**src/rtl/mips_cpu_bus_lsu.sv**
```systemverilog
// mips_cpu_bus_lsu: load/store unit between the multicycle MIPS core and an Avalon-MM master.
// Each accepted core request becomes one Avalon transfer. The transfer is held stable across
// waitrequest stalls and is aborted after TIMEOUT stalled cycles (0 disables the timeout).
// Ports:
//   clk, rst                    clock, asynchronous active-low reset
//   req_valid/req_ready         core request handshake (ready only while idle)
//   req_op/addr/wdata/rt        operation code, byte address, store data, old rt value
//   resp_valid/resp_data        one-cycle completion pulse with load result
//   err_align/err_timeout       error qualifiers for resp_valid
//   address/read/write/waitrequest/writedata/byteenable/readdata   Avalon master port
module mips_cpu_bus_lsu #(
    parameter int unsigned ADDR_W  = 32,
    parameter int unsigned TIMEOUT = 256
) (
    input  logic              clk,
    input  logic              rst,
    input  logic              req_valid,
    output logic              req_ready,
    input  logic [3:0]        req_op,
    input  logic [ADDR_W-1:0] req_addr,
    input  logic [31:0]       req_wdata,
    input  logic [31:0]       req_rt,
    output logic              resp_valid,
    output logic [31:0]       resp_data,
    output logic              err_align,
    output logic              err_timeout,
    output logic [ADDR_W-1:0] address,
    output logic              read,
    output logic              write,
    input  logic              waitrequest,
    output logic [31:0]       writedata,
    output logic [3:0]        byteenable,
    input  logic [31:0]       readdata
);

    localparam logic [3:0] OpLw  = 4'd0;
    localparam logic [3:0] OpLb  = 4'd1;
    localparam logic [3:0] OpLbu = 4'd2;
    localparam logic [3:0] OpLh  = 4'd3;
    localparam logic [3:0] OpLhu = 4'd4;
    localparam logic [3:0] OpLwl = 4'd5;
    localparam logic [3:0] OpLwr = 4'd6;
    localparam logic [3:0] OpSw  = 4'd8;
    localparam logic [3:0] OpSb  = 4'd9;
    localparam logic [3:0] OpSh  = 4'd10;

    // The counter only has to reach TIMEOUT-1: the stall on that cycle is the TIMEOUT-th one.
    localparam int unsigned CntW = (TIMEOUT > 1) ? $clog2(TIMEOUT) : 1;
    localparam logic [CntW-1:0] CntLast = CntW'(TIMEOUT - 1);

    typedef enum logic [1:0] {StIdle, StBus, StResp} state_e;

    state_e            state_q, state_d;
    logic [3:0]        op_q, op_d;
    logic [1:0]        off_q, off_d;
    logic [31:0]       rt_q, rt_d;
    logic [CntW-1:0]   cnt_q, cnt_d;
    logic              ready_q, ready_d;
    logic              rvalid_q, rvalid_d;
    logic [31:0]       rdata_q, rdata_d;
    logic              ealign_q, ealign_d;
    logic              etime_q, etime_d;
    logic [ADDR_W-1:0] addr_q, addr_d;
    logic              read_q, read_d;
    logic              write_q, write_d;
    logic [31:0]       wd_q, wd_d;
    logic [3:0]        be_q, be_d;

    // Request decode
    logic [1:0]  req_off;
    logic        req_legal;
    logic [3:0]  req_be;
    logic [31:0] req_wd;

    assign req_off = req_addr[1:0];

    always_comb begin
        req_legal = 1'b1;
        req_be    = 4'b0000;
        req_wd    = 32'h0;
        case (req_op)
            OpLw: begin
                req_legal = (req_off == 2'd0);
                req_be    = 4'b1111;
            end
            OpLb, OpLbu: req_be = 4'b0001 << req_off;
            OpLh, OpLhu: begin
                req_legal = ~req_off[0];
                req_be    = req_off[1] ? 4'b1100 : 4'b0011;
            end
            OpLwl: req_be = 4'b1111 >> (2'd3 - req_off);
            OpLwr: req_be = 4'b1111 << req_off;
            OpSw: begin
                req_legal = (req_off == 2'd0);
                req_be    = 4'b1111;
                req_wd    = req_wdata;
            end
            OpSb: begin
                req_be = 4'b0001 << req_off;
                req_wd = {4{req_wdata[7:0]}};
            end
            OpSh: begin
                req_legal = ~req_off[0];
                req_be    = req_off[1] ? 4'b1100 : 4'b0011;
                req_wd    = {2{req_wdata[15:0]}};
            end
            default: req_legal = 1'b0;
        endcase
    end

    // Load result formatting from the live readdata at the completing edge
    logic [7:0]  rd_byte;
    logic [15:0] rd_half;
    logic [31:0] load_data;

    assign rd_byte = readdata[{off_q, 3'b000} +: 8];
    assign rd_half = off_q[1] ? readdata[31:16] : readdata[15:0];

    always_comb begin
        load_data = 32'h0;
        case (op_q)
            OpLw:  load_data = readdata;
            OpLb:  load_data = {{24{rd_byte[7]}}, rd_byte};
            OpLbu: load_data = {24'h0, rd_byte};
            OpLh:  load_data = {{16{rd_half[15]}}, rd_half};
            OpLhu: load_data = {16'h0, rd_half};
            OpLwl: begin
                case (off_q)
                    2'd0:    load_data = {readdata[7:0], rt_q[23:0]};
                    2'd1:    load_data = {readdata[15:0], rt_q[15:0]};
                    2'd2:    load_data = {readdata[23:0], rt_q[7:0]};
                    default: load_data = readdata;
                endcase
            end
            OpLwr: begin
                case (off_q)
                    2'd0:    load_data = readdata;
                    2'd1:    load_data = {rt_q[31:24], readdata[31:8]};
                    2'd2:    load_data = {rt_q[31:16], readdata[31:16]};
                    default: load_data = {rt_q[31:8], readdata[31:24]};
                endcase
            end
            default: load_data = 32'h0;
        endcase
    end

    // Next-state logic; response fields default to 0 so they are only non-zero in RESP
    always_comb begin
        state_d  = state_q;
        op_d     = op_q;
        off_d    = off_q;
        rt_d     = rt_q;
        cnt_d    = cnt_q;
        ready_d  = ready_q;
        addr_d   = addr_q;
        read_d   = read_q;
        write_d  = write_q;
        wd_d     = wd_q;
        be_d     = be_q;
        rvalid_d = 1'b0;
        rdata_d  = 32'h0;
        ealign_d = 1'b0;
        etime_d  = 1'b0;
        case (state_q)
            StIdle: begin
                if (req_valid) begin
                    op_d    = req_op;
                    off_d   = req_off;
                    rt_d    = req_rt;
                    addr_d  = {req_addr[ADDR_W-1:2], 2'b00};
                    be_d    = req_be;
                    wd_d    = req_wd;
                    ready_d = 1'b0;
                    if (req_legal) begin
                        state_d = StBus;
                        read_d  = ~req_op[3];
                        write_d = req_op[3];
                    end else begin
                        state_d  = StResp;
                        rvalid_d = 1'b1;
                        ealign_d = 1'b1;
                    end
                end
            end
            StBus: begin
                if (!waitrequest) begin
                    state_d  = StResp;
                    read_d   = 1'b0;
                    write_d  = 1'b0;
                    cnt_d    = '0;
                    rvalid_d = 1'b1;
                    rdata_d  = op_q[3] ? 32'h0 : load_data;
                end else if ((TIMEOUT != 0) && (cnt_q == CntLast)) begin
                    state_d  = StResp;
                    read_d   = 1'b0;
                    write_d  = 1'b0;
                    cnt_d    = '0;
                    rvalid_d = 1'b1;
                    etime_d  = 1'b1;
                end else begin
                    cnt_d = cnt_q + 1'b1;
                end
            end
            default: begin
                state_d = StIdle;
                ready_d = 1'b1;
            end
        endcase
    end

    always_ff @(posedge clk or negedge rst) begin
        if (!rst) begin
            state_q  <= StIdle;
            op_q     <= 4'h0;
            off_q    <= 2'd0;
            rt_q     <= 32'h0;
            cnt_q    <= '0;
            ready_q  <= 1'b1;
            rvalid_q <= 1'b0;
            rdata_q  <= 32'h0;
            ealign_q <= 1'b0;
            etime_q  <= 1'b0;
            addr_q   <= '0;
            read_q   <= 1'b0;
            write_q  <= 1'b0;
            wd_q     <= 32'h0;
            be_q     <= 4'h0;
        end else begin
            state_q  <= state_d;
            op_q     <= op_d;
            off_q    <= off_d;
            rt_q     <= rt_d;
            cnt_q    <= cnt_d;
            ready_q  <= ready_d;
            rvalid_q <= rvalid_d;
            rdata_q  <= rdata_d;
            ealign_q <= ealign_d;
            etime_q  <= etime_d;
            addr_q   <= addr_d;
            read_q   <= read_d;
            write_q  <= write_d;
            wd_q     <= wd_d;
            be_q     <= be_d;
        end
    end

    assign req_ready   = ready_q;
    assign resp_valid  = rvalid_q;
    assign resp_data   = rdata_q;
    assign err_align   = ealign_q;
    assign err_timeout = etime_q;
    assign address     = addr_q;
    assign read        = read_q;
    assign write       = write_q;
    assign writedata   = wd_q;
    assign byteenable  = be_q;

endmodule
```
**config.mk**
```make
export PLATFORM = asap7
export DESIGN_NAME = mips_cpu_bus_lsu
export DESIGN_NICKNAME = d
export VERILOG_FILES = /design/src/rtl/mips_cpu_bus_lsu.sv
export SDC_FILE = /design/constraint.sdc
export NUM_CORES = 1
export LEC_CHECK = 0
export ABC_CLOCK_PERIOD_IN_PS = 469
export BUFFER_PORTS_ARGS = -buffer_cell BUFx4_ASAP7_75t_R
export CORE_UTILIZATION = 35
export CORNER = WC
export CTS_CLUSTER_DIAMETER = 10
export CTS_CLUSTER_SIZE = 20
export DETAILED_ROUTE_END_ITERATION = 8
export GPL_TIMING_DRIVEN = 0
export PLACE_DENSITY_LB_ADDON = 0.1
export SYNTH_ARGS = -nofsm -noshare
export SYNTH_HDL_FRONTEND = slang
export SYNTH_SLANG_ARGS = --single-unit
```
**constraint.sdc**
```tcl
# times in ps, capacitances in fF
create_clock -name clk -period 469 [get_ports clk]
set_clock_uncertainty 5 [all_clocks]
set_input_delay 46.9 -clock clk [delete_from_list [all_inputs] [get_ports clk]]
set_output_delay 46.9 -clock clk [all_outputs]
set_load 2 [all_outputs]
```
======== After elaboration in Yosys (flattened, before gate mapping) ========
Cells that the tools add are included.
storage, ports and cells
  register bits ........................... 152
  bits of input ports ..................... 136
  output and inout bits ................... 106
  word-level logic and storage cells ...... 96
cells by class
  add/sub/neg operators ................... 2
  equality and inequality tests ........... 22
  shifts and indexed selects .............. 4
  muxes and demuxes ....................... 36
  bitwise operators ....................... 3
  reduce and logical (&&, ||, !) cells .... 14
operators with widths
  operator                                              count
  one-hot mux 32 bit (3 select lines)                   3
  one-hot mux 32 bit (7 select lines)                   1
  two-way mux 32 bit                                    3
  variable part select 32 x 6 -> 8 bit                  1
  equality test 4 x 3 -> 1 bit (second input constant)  6
  one-hot mux 4 bit (5 select lines)                    1
  equality test 4 x 2 -> 1 bit (second input constant)  4
  two-way mux 16 bit                                    1
  two-way mux 8 bit                                     2
  two-way mux 1 bit                                     14
  equality test 4 bit (second input constant)           3
  adder 8 x 1 -> 8 bit (second input constant)          1
  equality test 4 x 1 -> 1 bit (second input constant)  2
  equality test 8 bit (second input constant)           1
  logical NOT 4 bit                                     2
  two-way mux 2 bit                                     4
  one-hot mux 1 bit (2 select lines)                    4
  logical NOT 2 bit                                     3
  AND reduction 2 bit                                   3
  OR reduction 3 bit                                    2
  OR reduction 5 bit                                    1
  equality test 2 x 1 -> 1 bit (second input constant)  2
  two-way mux 4 bit                                     1
  inequality test 2 bit (second input constant)         2
  12 further kinds                                      14

======== Logic depth before layout (Yosys ltp) ========
Gate-level depths: netlist (run 1).
  depth after elaboration ................. 6
  depth in mapped cells ................... 9
  mapped depth without buffers ............ 6

======== Worst setup path before layout (run 1) ========
OpenSTA, ideal clock, no wires.
  path kind ............................... reg2reg
  start ................................... register op_q[0]
  end ..................................... register rdata_q[10] (netlist: resp_data[10])
  setup time .............................. 34.0 ps
  arrival time ............................ 401.1 ps
  required time ........................... 430.0 ps
  slack ................................... 28.9 ps
  stages on the path, launching flop included .. 8
  path buffers ............................ 2
  clock period less this slack ............ 440.1 ps
  cells stage by stage .................... DFFASRHQNx1 BUFx2 OR4x1 NAND2x1 AND3x1 BUFx3 AO32x1 AO21x2
on the way
  longest elaborated chain between the ends .. 5
  elaborated cells on any way between the ends .. 11
  classes of those cells .................. eq/ne: 6; mux: 4; reduce/logical: 1
ends and longest elaborated chain
  item                                                        RTL line  text
  start, declared                                             54        logic [3:0] op_q, op_d;
  start signal, assigned                                      230       op_q <= op_d;
  equality test 4 x 3 -> 1 bit, or another cell as far along  121       case (op_q)
  one-hot mux 32 bit (7 select lines) (*)                     121
  two-way mux 32 bit (*)                                      192       rdata_d = op_q[3] ? 32'h0 : load_data;
  two-way mux 32 bit (*)                                      186       if (!waitrequest) begin
  two-way mux 32 bit (*)                                      164       case (state_q)
  via rdata_d[10]                                             60        logic [31:0] rdata_q, rdata_d;
  end signal, assigned                                        236       rdata_q <= rdata_d;
  end, declared                                               60
The timed path passes the listed nets; every way through them passes the cells marked *.
A chain may end at the register's enable or synchronous reset.

======== Worst setup path after layout (run 1) ========
  start ................................... register off_q[1]
  end ..................................... register rdata_q[9] (netlist: resp_data[9])
on the way
  longest elaborated chain between the ends .. 6
  elaborated cells on any way between the ends .. 11
  classes of those cells .................. eq/ne: 2; shift: 1; mux: 7; reduce/logical: 1
ends and longest elaborated chain
  item                                                                                          RTL line  text
  start, declared                                                                               55        logic [1:0] off_q, off_d;
  start signal, assigned                                                                        215       off_q <= 2'd0;
  start signal, assigned                                                                        231       off_q <= off_d;
  parallel branches: the longest is 2 deep, another holds variable part select 32 x 6 -> 8 bit  n/a
  one-hot mux 32 bit (7 select lines) (*)                                                       121
  two-way mux 32 bit (*)                                                                        192
  two-way mux 32 bit (*)                                                                        186
  two-way mux 32 bit (*)                                                                        164
  via rdata_d[9]                                                                                60
Mark *: on every way through the listed nets, which the timed path passes.

==> results of run 1 <==
[sequential cells by signal, indices dropped and copies added (netlist names)]
register and cells:
op_q 4, state_q 2, read 1, err_align 1, req_ready 1, off_q 2
resp_valid 1, write 1, cnt_q 8, err_timeout 1, writedata 32, byteenable 4
rt_q 32, resp_data 32, address 30
[through the flow]
step           total power [uW]  instance area [um2]
6_report                   1340                  186
4_1_cts                    1330                  182
2_1_floorplan               827                  133
5_1_grt                    1390                  186
3_3_place_gp               1020                  161
3_5_place_dp               1020                  162
[synthesized netlist by cell type, types with 5 or more instances]
cell type	number
DFFASRHQNx1	152
OA211x2	31
BUFx2	53
OA33x2	6
AO32x1	8
BUFx3	7
NAND2x1	39
AO222x2	6
OAI22x1	10
OR2x2	14
AND2x2	84
INVx1	147
AOI21x1	14
OR3x1	15
AND3x1	10
AO221x1	28
AO22x1	21
BUFx6f	5
OR4x1	5
NOR2x1	38
OAI21x1	11
OA21x2	63
AO21x1	132
AND4x1	5
AO21x2	10
[worst max-delay path, stage by stage (launching register included)]
cell and delay, ps:
DFFASRHQNx1 105, BUFx6f 40, BUFx2 39, AND3x1 28
OA211x2 54, AO21x1 56, AO32x1 58, BUFx2 31
AO21x1 35
[path summary, 6_finish.rpt]
check / startpoint / to / slack (ps) / depth (start not counted)
setup / recovery: off_q[1] / resp_data[9] / 6 / 8
hold / removal: req_rt[29] / rt_q[29] / 8 / 4
setup reg to reg: off_q[1] / resp_data[9] / 6 / 8
hold reg to reg: byteenable[1] / byteenable[1] / 81 / 1
max in group asynchronous: rst / resp_data[14] / 270 / 5
min in group asynchronous: rst / writedata[20] / 15 / 4
[timing repair]
item,4_1_cts,5_1_grt
resized for setup,4,12
setup buffers,1,7
hold buffers,204,36
cloned,0,1
hold endpoints to repair,278,36
endpoints found under the setup margin,33,32
pin swaps,0,3
[power groups by stage]
stage	registers, uW	clock network [uW]	logic, uW
floorplan	395	0	432
finish	396	279	665
global placement	402	0	617
CTS	397	285	647
global route	400	294	693
detailed placement	403	0	619
[metal layers]
metal	part of all wire	vias to the layer above
M1	-	4319
M2	0.38	6265
M3	0.50	638
M4	0.077	181
M5	0.044	2
M6	0	0
M7	0	-
[kinds of logic (layout without fill, tap and decap cells)]
family,after synthesis,in the layout,share of synthesized area
simple gates,215,215,0.152
other cells,2,154,0.000694
buf+inv,215,734,0.0939
flops,152,152,0.457
fa+ha+maj,1,1,0.00104
compound gates,344,344,0.296
[area by class of cell]
class / instances / share of cell area
flip-flops and latches: 152 / 0.310
well taps: 140 / 0.0219
inverters: 150 / 0.0358
repair buffers: 487 / 0.233
plain buffers: 65 / 0.0286
clock inverters: 11 / 0.00674
tie cells: 154 / 0.0362
clock buffers: 21 / 0.0222
multi-input cells: 560 / 0.306
==> metrics, run 1 <==
status finished, final reports clean; pre-CTS WS -19.5 ps; htree depth 4; Gate power share 0.496; Max-Cap Viols 0; worst hold slack 7.61 ps; Sequential Power Share 0.296; Final WS setup 6.33 ps; Wirelength per Cell 2.18 um; die area 440 um2; grt ovf 0; Clock Power Share 0.208; FF/Latch Area 57.6 um2; Starting Density 0.352; Clock Tree Buf Depth 2; cell taking the most area after synthesis DFFASRHQNx1; most crowded layer after global routing M2; Core ar. 358 um2; final non-filler cell total 1,740; Skew-Pair Late Insertion Delay 129 ps; Ant. Diodes 0; Root Buffer BUFx4; placed cells 1,459; M4 WL 293 um; Worst Path Required 581 ps; switching power 483 uW; routing usage on M3 0.221; Data arrival, critical path 575 ps; YS warnings 1; Total GRT Usage 0.105; GR Util M2 0.231; Via density 6.55; PD cells 7200 nW/um2; Final min period 463 ps; Antenna Violating Nets Remaining 0; detailed-route DRC error count 0; multi-input logic area 56.9 um2; share of cells above drive strength 1 0.507; Static Leakage 2.12 uW; Yosys reg bits 152; area grow syn2layout 47.5%; GR Util M4 0.0289; M2 Wirelength 1430 um; kind of critical path reg -> reg; Pins Over Slew Limit 0; top post-synthesis cells by area DFFASRHQNx1 (46%), AO21x1 (9.2%), AND2x2 (5.8%); CP endpoint kind register; CTS tree done; FMAX 2.16 GHz; count of different cell masters after synthesis 37; ys flop type DFFASRHQNx1; total clock sinks 152; HP Class in -> reg; sequential area share after synthesis 0.457; first-pass GRT wire length 5710 um; fill cell count 2,050; average size of a mapped cell 0.136 um2; most frequent cells in the layout BUFx2 (296), BUFx4 (236), DFFASRHQNx1 (152), TIEHIx1 (152), INVx1 (145); Final Util 0.519; commonest non-fill, non-tap cell in the layout BUFx2; Slew @ Worst Pin 170 ps; slew margin rel. 0.469; Worst-path clk slew 24 ps; Buffers on Ports 236; Yosys top cell area share 0.457; Sw Share 0.361; DRT iter0 DRCs 269; DR vias 11,405; setup TNS 0 ps; Final setup violation count 0; CP Launch Type register; number of nets in the layout 1,723; VDD IR max 2.67 mV; Final Hold Violating Endpoints 0; Mapped Cells 929; Die Wd 21.0 um; GPL Wtd Cong 0.593; CP Max Fanout 6; Die H 21.0 um; final worst path period share 0.986; HPWL after detailed placement 2840 um; row count 70; M3 WL 1910 um; vias in the first global route 10,746; Top Ports 242; Post-Syn Area 126 um2; Pint 854 uW; routed wire length 3800 um; drt pass-1 iters 4; fraction of registers with async set or reset after synthesis 1.00; largest net degree at the start of global routing 69; CTS Buf Count 17
No activity file was read; power rests on OpenSTA's default activity.
==> run 2, diff against run 1 <==
--- a/config.mk
+++ b/config.mk
@@ -5,7 +5,7 @@
 export SDC_FILE = /design/constraint.sdc
 export NUM_CORES = 1
 export LEC_CHECK = 0
-export ABC_CLOCK_PERIOD_IN_PS = 469
+export ABC_CLOCK_PERIOD_IN_PS = 470
 export BUFFER_PORTS_ARGS = -buffer_cell BUFx4_ASAP7_75t_R
 export CORE_UTILIZATION = 35
 export CORNER = WC
==> constraint.sdc (replaced) <==
# times in ps, capacitances in fF
create_clock -name clk -period 470 [get_ports clk]
set_clock_uncertainty 5 [all_clocks]
set_input_delay 47 -clock clk [delete_from_list [all_inputs] [get_ports clk]]
set_output_delay 47 -clock clk [all_outputs]
set_load 2 [all_outputs]
==> run 2 against run 1 <==
Routed wire length about the same. Die area unchanged. Cell area about the same. Global-route usage about the same. Utilization about the same. Setup slack improved by 2.5 ps. Combinational power about the same. Power decreased by 0.29%. Clock power about the same. Critical endpoint unchanged. Largest power group unchanged.
==> metrics, run 2 (synthesis results as in run 1) <==
most crowded layer after global routing M2; most frequent cells in the layout BUFx2 (295), BUFx4 (236), DFFASRHQNx1 (152), TIEHIx1 (152), INVx1 (145); largest net degree at the start of global routing 69 (unchanged); hold_sp req_rt[29]; Finished Cell Area 186 um2 (about the same); die area 440 um2 (unchanged); htree depth 4 (unchanged); GR Util M4 0.0289 (unchanged); Pint 852 uW (-0.24%); Final setup violation count 0 (unchanged); placed cell area 162 um2 (unchanged); DRT iter0 DRCs 271 (+0.74%); Clock Power Share 0.208 (about the same); routing usage on M3 0.221 (about the same); GR Util M2 0.231 (about the same); area grow syn2layout 47.4% (about the same); FMAX 2.17 GHz (+0.32%); status finished, final reports clean; Worst Reg-to-Reg Cells 8 (unchanged); Total GRT Usage 0.105 (about the same); Final min period 461 ps (-1.47 ps); Clock Tree Buf Depth 2 (unchanged); kind of critical path reg -> reg; RR Startpoint off_q[1]; Skew-Pair Late Insertion Delay 128 ps (about the same); DR vias 11,388 (-0.15%); r2r setup slk 9 ps (+2 ps); Via density 6.55 (about the same); CP Launch Type register; Sw Share 0.361 (about the same); Data arrival, critical path 573 ps (-2 ps); number of nets in the layout 1,722 (-0.058%); vias in the first global route 10,738 (-0.074%); routed wire length 3800 um (about the same); CTS Buf Count 17 (unchanged); worst hold slack 8.38 ps (+0.776 ps); Core ar. 358 um2 (unchanged); Buffers on Ports 236 (unchanged); Wirelength per Cell 2.19 um (about the same); CTS tree done; Slew @ Worst Pin 170 ps (+0.448 ps); Worst-path clk slew 24 ps (about the same); Die H 21.0 um (unchanged); Root Buffer BUFx4; grt ovf 0 (unchanged); row count 70 (unchanged); HPWL after detailed placement 2840 um (unchanged); Top Ports 242 (unchanged); Hold EP rt_q[29]; CP endpoint kind register; Worst Path Required 582 ps (about the same); Worst R2R End resp_data[9]; share of cells above drive strength 1 0.506 (-0.000934); final worst path period share 0.981 (-0.00523); Ant. Diodes 0 (unchanged); drt pass-1 iters 4 (unchanged); PD cells 7190 nW/um2 (-0.22%); first-pass GRT wire length 5710 um (about the same); HP Class in -> reg; WHS Path Cells 4 (unchanged); VDD IR max 2.66 mV (-0.30%); commonest non-fill, non-tap cell in the layout BUFx2; GPL Wtd Cong 0.593 (unchanged); Sequential Power Share 0.296 (about the same); Antenna Violating Nets Remaining 0 (unchanged); Static Leakage 2.12 uW (about the same); Pins Over Slew Limit 0 (unchanged); switching power 482 uW (-0.37%); total clock sinks 152 (unchanged); Starting Density 0.352 (unchanged); detailed-route DRC error count 0 (unchanged); Die Wd 21.0 um (unchanged); CP Max Fanout 6 (unchanged); Final Hold Violating Endpoints 0 (unchanged); Max-Cap Viols 0 (unchanged); slew margin rel. 0.467 (-0.00140); Gate power share 0.496 (about the same)
run 2: cell count changes in the layout (fill, tap and decap cells not counted):
cell / change
BUFx2: -1
NAND2x2: -1
NAND2x1: +1
run 2: cell type report:
class,instances,area [um2]
inverter,150,6.66
multi-input combinational,560,56.8
buffer,65,5.32
clock inverter,11,1.25
tie,154,6.74
tap,140,4.08
fill,2055,172
sequential,152,57.6
clock buffer,21,4.13
timing repair buffer,486,43.3
run 2: worst max-delay path by stage:
stage,start,to,cells after the start
3_5_place_dp,op_q[0],resp_data[10],7
6_report,off_q[1],resp_data[9],8
4_1_cts,off_q[1],resp_data[28],7
5_1_grt,off_q[0],resp_data[28],8
3_3_place_gp,op_q[0],resp_data[10],7
2_1_floorplan,op_q[0],resp_data[10],7
run 2: power by group through the flow:
| stage | Combinational (uW) | Sequential, uW | Clock (uW) |
|---|---|---|---|
| after floorplan | 431 | 394 | 0 |
| after global placement | 616 | 402 | 0 |
| after detailed placement | 618 | 402 | 0 |
| after CTS | 646 | 396 | 284 |
| after global routing | 691 | 399 | 293 |
| final | 662 | 395 | 278 |
run 2: repair_timing:
action                     4_1_cts  5_1_grt
pin swaps                        0        3
resized for setup                4       11
gates cloned                     0        1
hold buffers                   202       37
setup endpoints to repair       31       31
hold endpoints to repair       278       37
setup buffers                    1        7
run 2: critical path, stage by stage, from the launching register on:
cell	delay, ps
DFFASRHQNx1	105
BUFx6f	40
BUFx2	39
AND3x1	28
OA211x2	52
AO21x1	56
AO32x1	59
BUFx2	31
AO21x1	34
run 2: stage by stage:
stage | cells | total power [uW] | setup slack, ps | setup TNS (ps) | util
6_report | 1739 | 1340 | 8.81 | 0 | 0.519
2_1_floorplan | 1081 | 825 | 29.9 | 0 | -
4_1_cts | 1694 | 1330 | 1.59 | 0 | 0.509
5_1_grt | 1739 | 1380 | -1.53 | -4.10 | 0.519
3_3_place_gp | 1457 | 1020 | -15.1 | -120 | 0.449
3_5_place_dp | 1459 | 1020 | -18.5 | -164 | 0.452
run 2: routing by layer:
layer  wire [um]  vias to the layer above
M7             0                        -
M6             0                        0
M5           162                        2
M4           309                      173
M3          1920                      683
M2          1410                     6213
M1             -                     4317
==> run 3, diff against run 2 <==
--- a/config.mk
+++ b/config.mk
@@ -7,7 +7,7 @@
 export LEC_CHECK = 0
 export ABC_CLOCK_PERIOD_IN_PS = 470
 export BUFFER_PORTS_ARGS = -buffer_cell BUFx4_ASAP7_75t_R
-export CORE_UTILIZATION = 35
+export CORE_UTILIZATION = 50
 export CORNER = WC
 export CTS_CLUSTER_DIAMETER = 10
 export CTS_CLUSTER_SIZE = 20
==> constraint.sdc (replaced) <==
# times in ps, capacitances in fF
create_clock -name clk -period 470 [get_ports clk]
set_clock_uncertainty 5 [all_clocks]
set_input_delay 70.5 -clock clk [delete_from_list [all_inputs] [get_ports clk]]
set_output_delay 70.5 -clock clk [all_outputs]
set_load 2 [all_outputs]
==> run 3 against run 2 <==
Cell count fell by 11%. Worst hold slack lost 5.0 ps. Setup slack got worse by 3.1 ps. Routed wire length shrank 11%. Register-to-register slack lost 3 ps. Combinational power fell by 5.1%. Power is 2.6% lower. Clock-buffer cell count shrank 3. Non-clock buffer count down 167. Sequential share of layout area is 2.2 points higher.
==> metrics, run 3 (synthesis results as in run 1) <==
slowest stage cell, crit path DFFASRHQNx1; Finished Cell Area 174 um2 (-6.6%); CP cell instances BUFx2 > OR4x1 > BUFx3 > AO21x1 > BUFx6f > OAI22x1 > AO221x1 > AND2x2; Clock Power Share 0.214 (+0.006); VDD IR max 3.28 mV (+23%); Root Buffer BUFx4; Top Ports 242 (unchanged); Wirelength per Cell 2.17 um (-0.49%); Pint 817 uW (-4.1%); kind of critical path reg -> reg; CP Launch Type register; FF/Latch Area 57.6 um2 (unchanged); final worst path period share 0.988 (+0.00652); Final min period 464 ps (+3.06 ps); CTS tree done; placed cell area 161 um2 (-0.45%); Via density 6.88 (+5.0%); detailed-route DRC error count 0 (unchanged); most frequent cells in the layout BUFx4 (236), DFFASRHQNx1 (152), TIEHIx1 (152); fill cell count 1,343 (-35%); GPL Wtd Cong 0.639 (+7.8%); CTS Buf Count 17 (unchanged); commonest non-fill, non-tap cell in the layout BUFx4; vias in the first global route 9,703 (-9.6%); HPWL after detailed placement 2570 um (-9.6%); Crit path max-delay family buffers and inverters; area grow syn2layout 37.7%; Worst R2R End resp_data[3]; HP Class in -> async; first-pass GRT wire length 5060 um (-11%); GR Util M2 0.266 (+0.0347); Die H 17.9 um (-15%); Sequential Power Share 0.304 (+0.008); routed wire length 3370 um (-11%); Die Wd 17.9 um (-15%); Clock Tree Buf Depth 2 (unchanged); routing usage on M3 0.244 (+0.0234); CP Max Fanout 10 (+4); DRT iter0 DRCs 284 (+4.8%); FMAX 2.15 GHz (-0.66%); r2r setup slk 6 ps (-3 ps); Gate power share 0.483 (-0.013); Worst Reg-to-Reg Cells 8 (unchanged); Static Leakage 1.94 uW (-8.4%); Max-Cap Viols 0 (unchanged); Core ar. 248 um2 (-31%); RSZ-0062 raised after global routing yes; Sw Share 0.370 (+0.00955); CP endpoint kind register; multi-input logic area 56.6 um2 (-0.33%); Buffers on Ports 236 (unchanged); DR vias 10,643 (-6.5%); status finished, final reports clean; largest net degree at the start of global routing 59 (-14%); setup TNS 0 ps (unchanged); slew margin rel. 0.545 (+0.0781); Total GRT Usage 0.124 (+0.0192); Starting Density 0.509 (+0.157); Largest stage delay, worst path 94 ps (-12 ps); Slew @ Worst Pin 145 ps (-25.0 ps); total clock sinks 152 (unchanged); Antenna Violating Nets Remaining 0 (unchanged); htree depth 4 (unchanged); Pins Over Slew Limit 0 (unchanged); grt ovf 0 (unchanged); Critical Path Stages 8 (unchanged); GR Util M4 0.0506 (+0.0218); Final Power 1300 uW (-2.6%); Critical path buffers and inverters 3 (unchanged); row count 58 (-17%); Worst-path clk slew 27 ps (+3 ps); share of cells above drive strength 1 0.446 (-0.0604); die area 320 um2 (-27%); number of nets in the layout 1,555 (-9.7%); Final setup violation count 0 (unchanged); Skew-Pair Late Insertion Delay 128 ps (about the same); PD cells 7490 nW/um2 (+4.2%); drt pass-1 iters 4 (unchanged); Ant. Diodes 0 (unchanged); worst hold slack 3.36 ps (-5.02 ps); switching power 481 uW (about the same); Worst Path Required 558 ps (-24 ps); RR Startpoint op_q[2]; Final Hold Violating Endpoints 0 (unchanged); most crowded layer after global routing M2; Data arrival, critical path 553 ps (-21 ps)
run 3: changes by cell type in the layout (fill, tap and decap cells not counted), sizes merged:
cell,delta
INV,-2
BUF,-170
CKINVDC,+5
run 3: metal layers:
layer	share of wire	routed length (um)
M7	0	0
M6	0.00059	2
M5	0.069	232
M4	0.13	431
M3	0.47	1590
M2	0.33	1110
run 3: repair_timing:
| item | 4_1_cts | 5_1_grt |
|---|---|---|
| hold buffers | 36 | 42 |
| endpoints found under the setup margin | 13 | 30 |
| endpoints found under the hold margin | 75 | 42 |
| setup buffers | 1 | 2 |
run 3: power groups by stage:
| stage | Clock (uW) | Combinational, uW | Sequential (uW) |
|---|---|---|---|
| after floorplan | 0 | 431 | 394 |
| after global placement | 0 | 605 | 400 |
| after detailed placement | 0 | 609 | 401 |
| after CTS | 280 | 618 | 395 |
| after global routing | 290 | 653 | 399 |
| final | 278 | 628 | 395 |
run 3: how the worst max path moves through the flow:
stage / startpoint / to / slack (ps)
2_1_floorplan: op_q[0] / resp_data[10] / 30
3_3_place_gp: op_q[0] / resp_data[11] / -7
3_5_place_dp: op_q[0] / resp_data[14] / -13
4_1_cts: state_q[0] / resp_data[11] / 2
5_1_grt: state_q[0] / resp_data[14] / -2
6_report: op_q[2] / resp_data[3] / 6
run 3: cell type report:
class	count	area share
buffer	65	0.0306
clock buffer	18	0.0204
clock inverter	14	0.0162
inverter	150	0.0383
multi-input combinational	560	0.326
sequential	152	0.332
tap	116	0.0195
tie	154	0.0388
timing repair buffer	319	0.178
run 3: worst register-to-register path, stage by stage (launching register included):
cell,delay [ps]
DFFASRHQNx1,94
BUFx2,56
OR4x1,64
BUFx3,40
AO21x1,42
BUFx6f,38
OAI22x1,25
AO221x1,38
AND2x2,30
run 3: through the flow:
stage                     setup slack (ps)  utilization  std cells
after global routing                 -1.84        0.701       1548
after detailed placement             -13.4        0.650       1435
final                                 5.74        0.701       1548
after global placement               -7.33        0.647       1433
after floorplan                       29.9            -       1081
after CTS                             2.39        0.688       1504
